`src/rtl/regfile_pkg.sv`:
```
// regfile_pkg: shared defaults and types for the renaming register file.
//   DATA_W / NREGS / TAG_W / NREAD : default parameter values
//   reg_addr_t, rob_tag_t, data_t  : widths at the default configuration
//   reg_status_t                   : register result status {busy, tag}
package regfile_pkg;

  localparam int DATA_W = 32;
  localparam int NREGS  = 32;
  localparam int TAG_W  = 4;
  localparam int NREAD  = 2;

  typedef logic [$clog2(NREGS)-1:0] reg_addr_t;
  typedef logic [TAG_W-1:0]         rob_tag_t;
  typedef logic [DATA_W-1:0]        data_t;

  typedef struct packed {
    logic     busy;
    rob_tag_t tag;
  } reg_status_t;

endpackage

```
`src/rtl/regfile_read_port.sv`:
```
// regfile_read_port: one combinational read port of regfile_rename.
// Takes the already-selected stored value/status for addr_i and applies:
//   - register 0 override (always reads 0, not busy, tag 0)
//   - commit bypass: same-cycle commit data replaces the stored value, and
//     clears busy/tag only when the committing tag owns the register.
// Ports:
//   addr_i        register address of this port
//   value_i       stored value of that register
//   busy_i/tag_i  stored result status of that register
//   commit_*_i    current-cycle commit request
//   data_o/busy_o/tag_o  port outputs
module regfile_read_port
  import regfile_pkg::*;
#(
  parameter int DATA_W = regfile_pkg::DATA_W,
  parameter int TAG_W  = regfile_pkg::TAG_W,
  parameter int AW     = $clog2(regfile_pkg::NREGS)
) (
  input  logic [AW-1:0]     addr_i,
  input  logic [DATA_W-1:0] value_i,
  input  logic              busy_i,
  input  logic [TAG_W-1:0]  tag_i,
  input  logic              commit_en_i,
  input  logic [AW-1:0]     commit_addr_i,
  input  logic [TAG_W-1:0]  commit_tag_i,
  input  logic [DATA_W-1:0] commit_data_i,
  output logic [DATA_W-1:0] data_o,
  output logic              busy_o,
  output logic [TAG_W-1:0]  tag_o
);

  logic hit;
  logic owner;

  // Any commit to this register forwards its data; only the owning tag
  // also retires the busy state.
  assign hit   = commit_en_i && (commit_addr_i == addr_i);
  assign owner = hit && busy_i && (tag_i == commit_tag_i);

  always_comb begin
    data_o = '0;
    busy_o = 1'b0;
    tag_o  = '0;
    if (addr_i != '0) begin
      data_o = hit ? commit_data_i : value_i;
      if (busy_i && !owner) begin
        busy_o = 1'b1;
        tag_o  = tag_i;
      end
    end
  end

endmodule

```
`src/rtl/regfile_rename.sv`:
```
// regfile_rename: architectural register file with per-register result
// status (busy bit + ROB tag of the in-flight producer).
// Ports:
//   clk, reset                         clock, async active-high reset
//   rdAddr / rdData / rdBusy / rdTag   NREAD combinational read ports
//   renameEn / renameAddr / renameTag  dispatch claims a destination
//   commitEn / commitAddr / commitTag / commitData  ROB writes back
//   flush                              clear all busy state
module regfile_rename
  import regfile_pkg::*;
#(
  parameter int DATA_W = regfile_pkg::DATA_W,
  parameter int NREGS  = regfile_pkg::NREGS,
  parameter int TAG_W  = regfile_pkg::TAG_W,
  parameter int NREAD  = regfile_pkg::NREAD,
  localparam int AW    = $clog2(NREGS)
) (
  input  logic                          clk,
  input  logic                          reset,
  input  logic [NREAD-1:0][AW-1:0]      rdAddr,
  output logic [NREAD-1:0][DATA_W-1:0]  rdData,
  output logic [NREAD-1:0]              rdBusy,
  output logic [NREAD-1:0][TAG_W-1:0]   rdTag,
  input  logic                          renameEn,
  input  logic [AW-1:0]                 renameAddr,
  input  logic [TAG_W-1:0]              renameTag,
  input  logic                          commitEn,
  input  logic [AW-1:0]                 commitAddr,
  input  logic [TAG_W-1:0]              commitTag,
  input  logic [DATA_W-1:0]             commitData,
  input  logic                          flush
);

  logic [NREGS-1:0][DATA_W-1:0] value_q, value_d;
  logic [NREGS-1:0]             busy_q,  busy_d;
  logic [NREGS-1:0][TAG_W-1:0]  tag_q,   tag_d;

  logic cmt_ok, ren_ok, cmt_owner;

  // Writes to register 0 are dropped so its storage stays at reset value.
  assign cmt_ok    = commitEn && (commitAddr != '0);
  assign ren_ok    = renameEn && (renameAddr != '0);
  assign cmt_owner = cmt_ok && busy_q[commitAddr] && (tag_q[commitAddr] == commitTag);

  always_comb begin
    value_d = value_q;
    busy_d  = busy_q;
    tag_d   = tag_q;

    // Value write-back is unconditional: even a stale commit carries the
    // architecturally correct value for its point in program order.
    if (cmt_ok) value_d[commitAddr] = commitData;

    if (flush) begin
      busy_d = '0;
      tag_d  = '0;
    end else begin
      if (cmt_owner) begin
        busy_d[commitAddr] = 1'b0;
        tag_d[commitAddr]  = '0;
      end
      // Applied after the commit so a same-register rename keeps busy set
      // and takes over ownership.
      if (ren_ok) begin
        busy_d[renameAddr] = 1'b1;
        tag_d[renameAddr]  = renameTag;
      end
    end
  end

  always_ff @(posedge clk or posedge reset) begin
    if (reset) begin
      value_q <= '0;
      busy_q  <= '0;
      tag_q   <= '0;
    end else begin
      value_q <= value_d;
      busy_q  <= busy_d;
      tag_q   <= tag_d;
    end
  end

  // Reads see registered state only; rename and flush are not forwarded.
  for (genvar i = 0; i < NREAD; i++) begin : g_rd
    regfile_read_port #(
      .DATA_W (DATA_W),
      .TAG_W  (TAG_W),
      .AW     (AW)
    ) u_rp (
      .addr_i        (rdAddr[i]),
      .value_i       (value_q[rdAddr[i]]),
      .busy_i        (busy_q[rdAddr[i]]),
      .tag_i         (tag_q[rdAddr[i]]),
      .commit_en_i   (commitEn),
      .commit_addr_i (commitAddr),
      .commit_tag_i  (commitTag),
      .commit_data_i (commitData),
      .data_o        (rdData[i]),
      .busy_o        (rdBusy[i]),
      .tag_o         (rdTag[i])
    );
  end

endmodule

```
`config.mk`:
```
export PLATFORM = ihp-sg13g2
export DESIGN_NAME = regfile_rename
export DESIGN_NICKNAME = d
export VERILOG_FILES = /design/src/rtl/regfile_pkg.sv /design/src/rtl/regfile_read_port.sv /design/src/rtl/regfile_rename.sv
export SDC_FILE = /design/constraint.sdc
export NUM_CORES = 2
export LEC_CHECK = 0
export ABC_AREA = 1
export BUFFER_PORTS_ARGS = -buffer_cell sg13g2_buf_2
export CAP_MARGIN = 15
export CORE_MARGIN = 20
export CORE_UTILIZATION = 50
export CTS_BUF_LIST = sg13g2_buf_8
export CTS_CLUSTER_SIZE = 5
export DETAILED_ROUTE_END_ITERATION = 16
export PLACE_DENSITY_LB_ADDON = 0.1
export SYNTH_ARGS = -nofsm -noshare
export SYNTH_HDL_FRONTEND = slang
export SYNTH_SLANG_ARGS = --single-unit
```
`constraint.sdc`:
```
create_clock -name clk -period 20.9 [get_ports clk]
set_input_delay 2.09 -clock clk [delete_from_list [all_inputs] [get_ports clk]]
set_output_delay 2.09 -clock clk [all_outputs]
set_load 0.01 [all_outputs]
```
==> flow_summary.yaml <==
clocking:
  cts.path.max_buffers: 4
  cts_resized: 0
  clock-sinks: 1152
  cts_setup_buffers: 0
  cts_tree: "built"
  hold_buffers: 0
  clk_latency_ns: 0.51
  cts_root_buffer: "buf_8"
  numCtsBuffers: 312
  htreeDepth: 6
  clk_pin_slew_ns: 0.03
final_layout:
  regArea_um2: 56400
  fillers: 14500
  drive_above_1_share: 0.0902
  final_cells: 9791
  fin_nets: 9829
  multi_input_area_um2: 56500
  areaGrowthSynthToFinish_pct: 7.10
hold_path:
  min_path_cells: 2
  worstHoldPathType: "register to register"
  hold-path-endpoint: "value_q[204]$_DFFE_PP0P_"
  hold_start: "value_q[204]$_DFFE_PP0P_"
sta:
  setup_ws_ns: 13.49
  whs_ns: 0.286
  hold_viol: 0
  setup_violations: 0
  drv_fanout: 1
  setup_tns_ns: 0
  rsz0062_at_grt: "false"
  fin_crit_ns: 7.41
  relSlewSlack: 0.613
  slew_viol_final: 0
  skew_ns: 0.0349
  fmax_mhz: 135
  worstMarginPinSlew_ns: 0.971
  finalCritPeriodShare: 0.355
floorplanning:
  chipHeight_um: 543
  die_x_um: 543
  dieArea_um2: 295000
  core_um2: 251000
  ios: 139
  tap_cells: 0
  num_rows: 132
  start_util: 0.504
synth:
  avgSynthCellArea_um2: 14.2
  synth_compound_area_frac: 0.261
  ys_seq_elements: 1152
  synth-simple-area-share: 0.178
  syn_nets: 8981
  synth_area_leader_cell: "dfrbpq_1"
  synth_comb_area_leader: "compound AO/OA/AOI/OAI gates"
  yosys_warnings: 1
  synth-xor-area-share: 0.00103
  synth_cells: 8916
  netlist_area_um2: 126000
  synth_seq_area_share: 0.447
  synthMuxAreaShare: 0.00632
  yosysUniqueCellTypes: 35
  ys_top_cells_by_area: "dfrbpq_1 (45%), o21ai_1 (13%), nand2_1 (9.5%)"
  yosysTopAreaCellShare: 0.447
global_route:
  grt_pass1_wl_um: 556000
  track_usage: 0.165
  grt_max_degree: 17
  first_global_vias: 67300
  overflow: 0
  antenna_found_initial: 0
outcome:
  violations: "max-fanout violations"
  outcome: "complete, but fails checks"
detailed_routing:
  vias_per_cell: 7.36
  drtIter0Drc: 6882
  route.detailed.drc: 0
  via_count: 72100
  post_drt_wl_per_cell_um: 40.1
  wl_metal2_um: 171000
  drtPass1Iterations: 5
  ant_nets: 0
  dr_wl_metal3_um: 186000
  routed_wirelength_um: 393000
  wl_metal4_um: 34500
place:
  place_inst: 9450
  hpwl_um: 303000
  portBuffers: 138
  place_ws_ns: 13.59
  gp_congestion: 0.567
setup_path:
  rr_startpoint: "tag_q[13]$_DFF_PP0_"
  r2r_end: "busy_q[22]$_DFF_PP0_"
  worstPathRequired_ns: 18.81
  crit_arrival_ns: 5.32
  cp_max_fo: 8
  end_kind: "output pin"
  r2r_cells: 16
  crit_type: "input port to output pin"
  reg2reg_slack_ns: 18.64
  startpoint_type: "input port"
flow_run:
  max-cap-violations: 0
power:
  peakVddDrop_v: 0.00246
  leakagePower_nw: 7840
  power_density_nw_per_um2: 46.3
how the worst max path moves through the flow:
stage	startpoint	to	slack, ns	cells after the start
after floorplan	reset	busy_q[0]$_DFF_PP0_	8.94	1
after CTS	rdAddr[2]	rdData[31]	13.57	17
after global placement	rdAddr[1]	rdData[19]	13.61	14
after global routing	rdAddr[6]	rdData[63]	13.32	19
final	rdAddr[2]	rdData[31]	13.49	16
after detailed placement	rdAddr[2]	rdData[31]	13.59	17
cell type report:
type	instances	share of cell area
flip-flops and latches	1152	0.417
multi-input cells	6200	0.417
diodes	2	0.0000804
clock buffers	337	0.0587
inverters	605	0.0251
clock inverters	2	0.0000938
repair buffers	1493	0.0819
metrics by stage:
step	total power, W	instance area, um2	util
5_1_grt	0.00644	135000	0.540
3_5_place_dp	0.00435	127000	0.508
3_3_place_gp	0.00433	127000	0.508
2_1_floorplan	0.00420	126000	-
4_1_cts	0.00622	135000	0.540
6_report	0.00627	135000	0.540
worst max-delay path, cell delays in order:
cell and delay (ns):
buf_2 0.13, inv_8 0.05, nor2_1 0.36, buf_1 0.36, buf_1 0.20, buf_1 0.22, buf_1 0.24, buf_1 0.23
buf_1 0.20, buf_1 0.16, buf_1 0.18, a221oi_1 0.12, a22oi_1 0.12, nand4_1 0.31, a21oi_1 0.21, buf_2 0.13
logic make-up after synthesis:
family                 Yosys count
flip-flops                    1152
multiplexers                    44
AND/OR/NAND/NOR               2780
AO/OA/AOI/OAI                 3367
XOR/XNOR                         9
buffers and inverters         1564
flip-flops by register name, indices dropped and copies added, names as in the netlist:
name     count
busy_q      32
value_q    992
tag_q      128
report_power, final:
part / total [W] / internal [W] / switching [W]
clock: 0.00191 / 0.00118 / 0.000722
sequential: 0.00363 / 0.00345 / 0.000181
combinational: 0.000726 / 0.000253 / 0.000472
routing by layer:
metal   global-route usage  share of wire  vias to the layer above
Metal5             0.00131         0.0048                        -
Metal1                   -              -                    32900
Metal4              0.0141          0.088                      143
Metal3               0.283           0.47                     4117
Metal2               0.371           0.43                    34900
cell usage after synthesis (all sizes together):
master / n
nand4: 47
nand2: 1827
buf: 959
or3: 1
nand2b: 140
a221oi: 122
or4: 2
dfrbpq: 1152
and2: 26
nand3b: 7
xor2: 3
a21o: 119
a21oi: 1047
nor2: 202
nor2b: 42
inv: 605
xnor2: 6
a22oi: 278
o21ai: 1801
nor3: 51
nor4: 12
nand3: 423
mux2: 44
cells in the final DEF, fill, tap and decap left out, types with 122 or more instances in the layout:
cell	n
o21ai_1	1801
nor2_1	172
a22oi_1	278
inv_1	580
buf_2	138
dfrbpq_1	1152
nand3_1	423
a21oi_1	887
nand2_1	1650
nand2_2	177
buf_1	1355
nand2b_1	140
a221oi_1	122
buf_8	337
a21oi_2	160
Power figures use the tool's default switching activity.
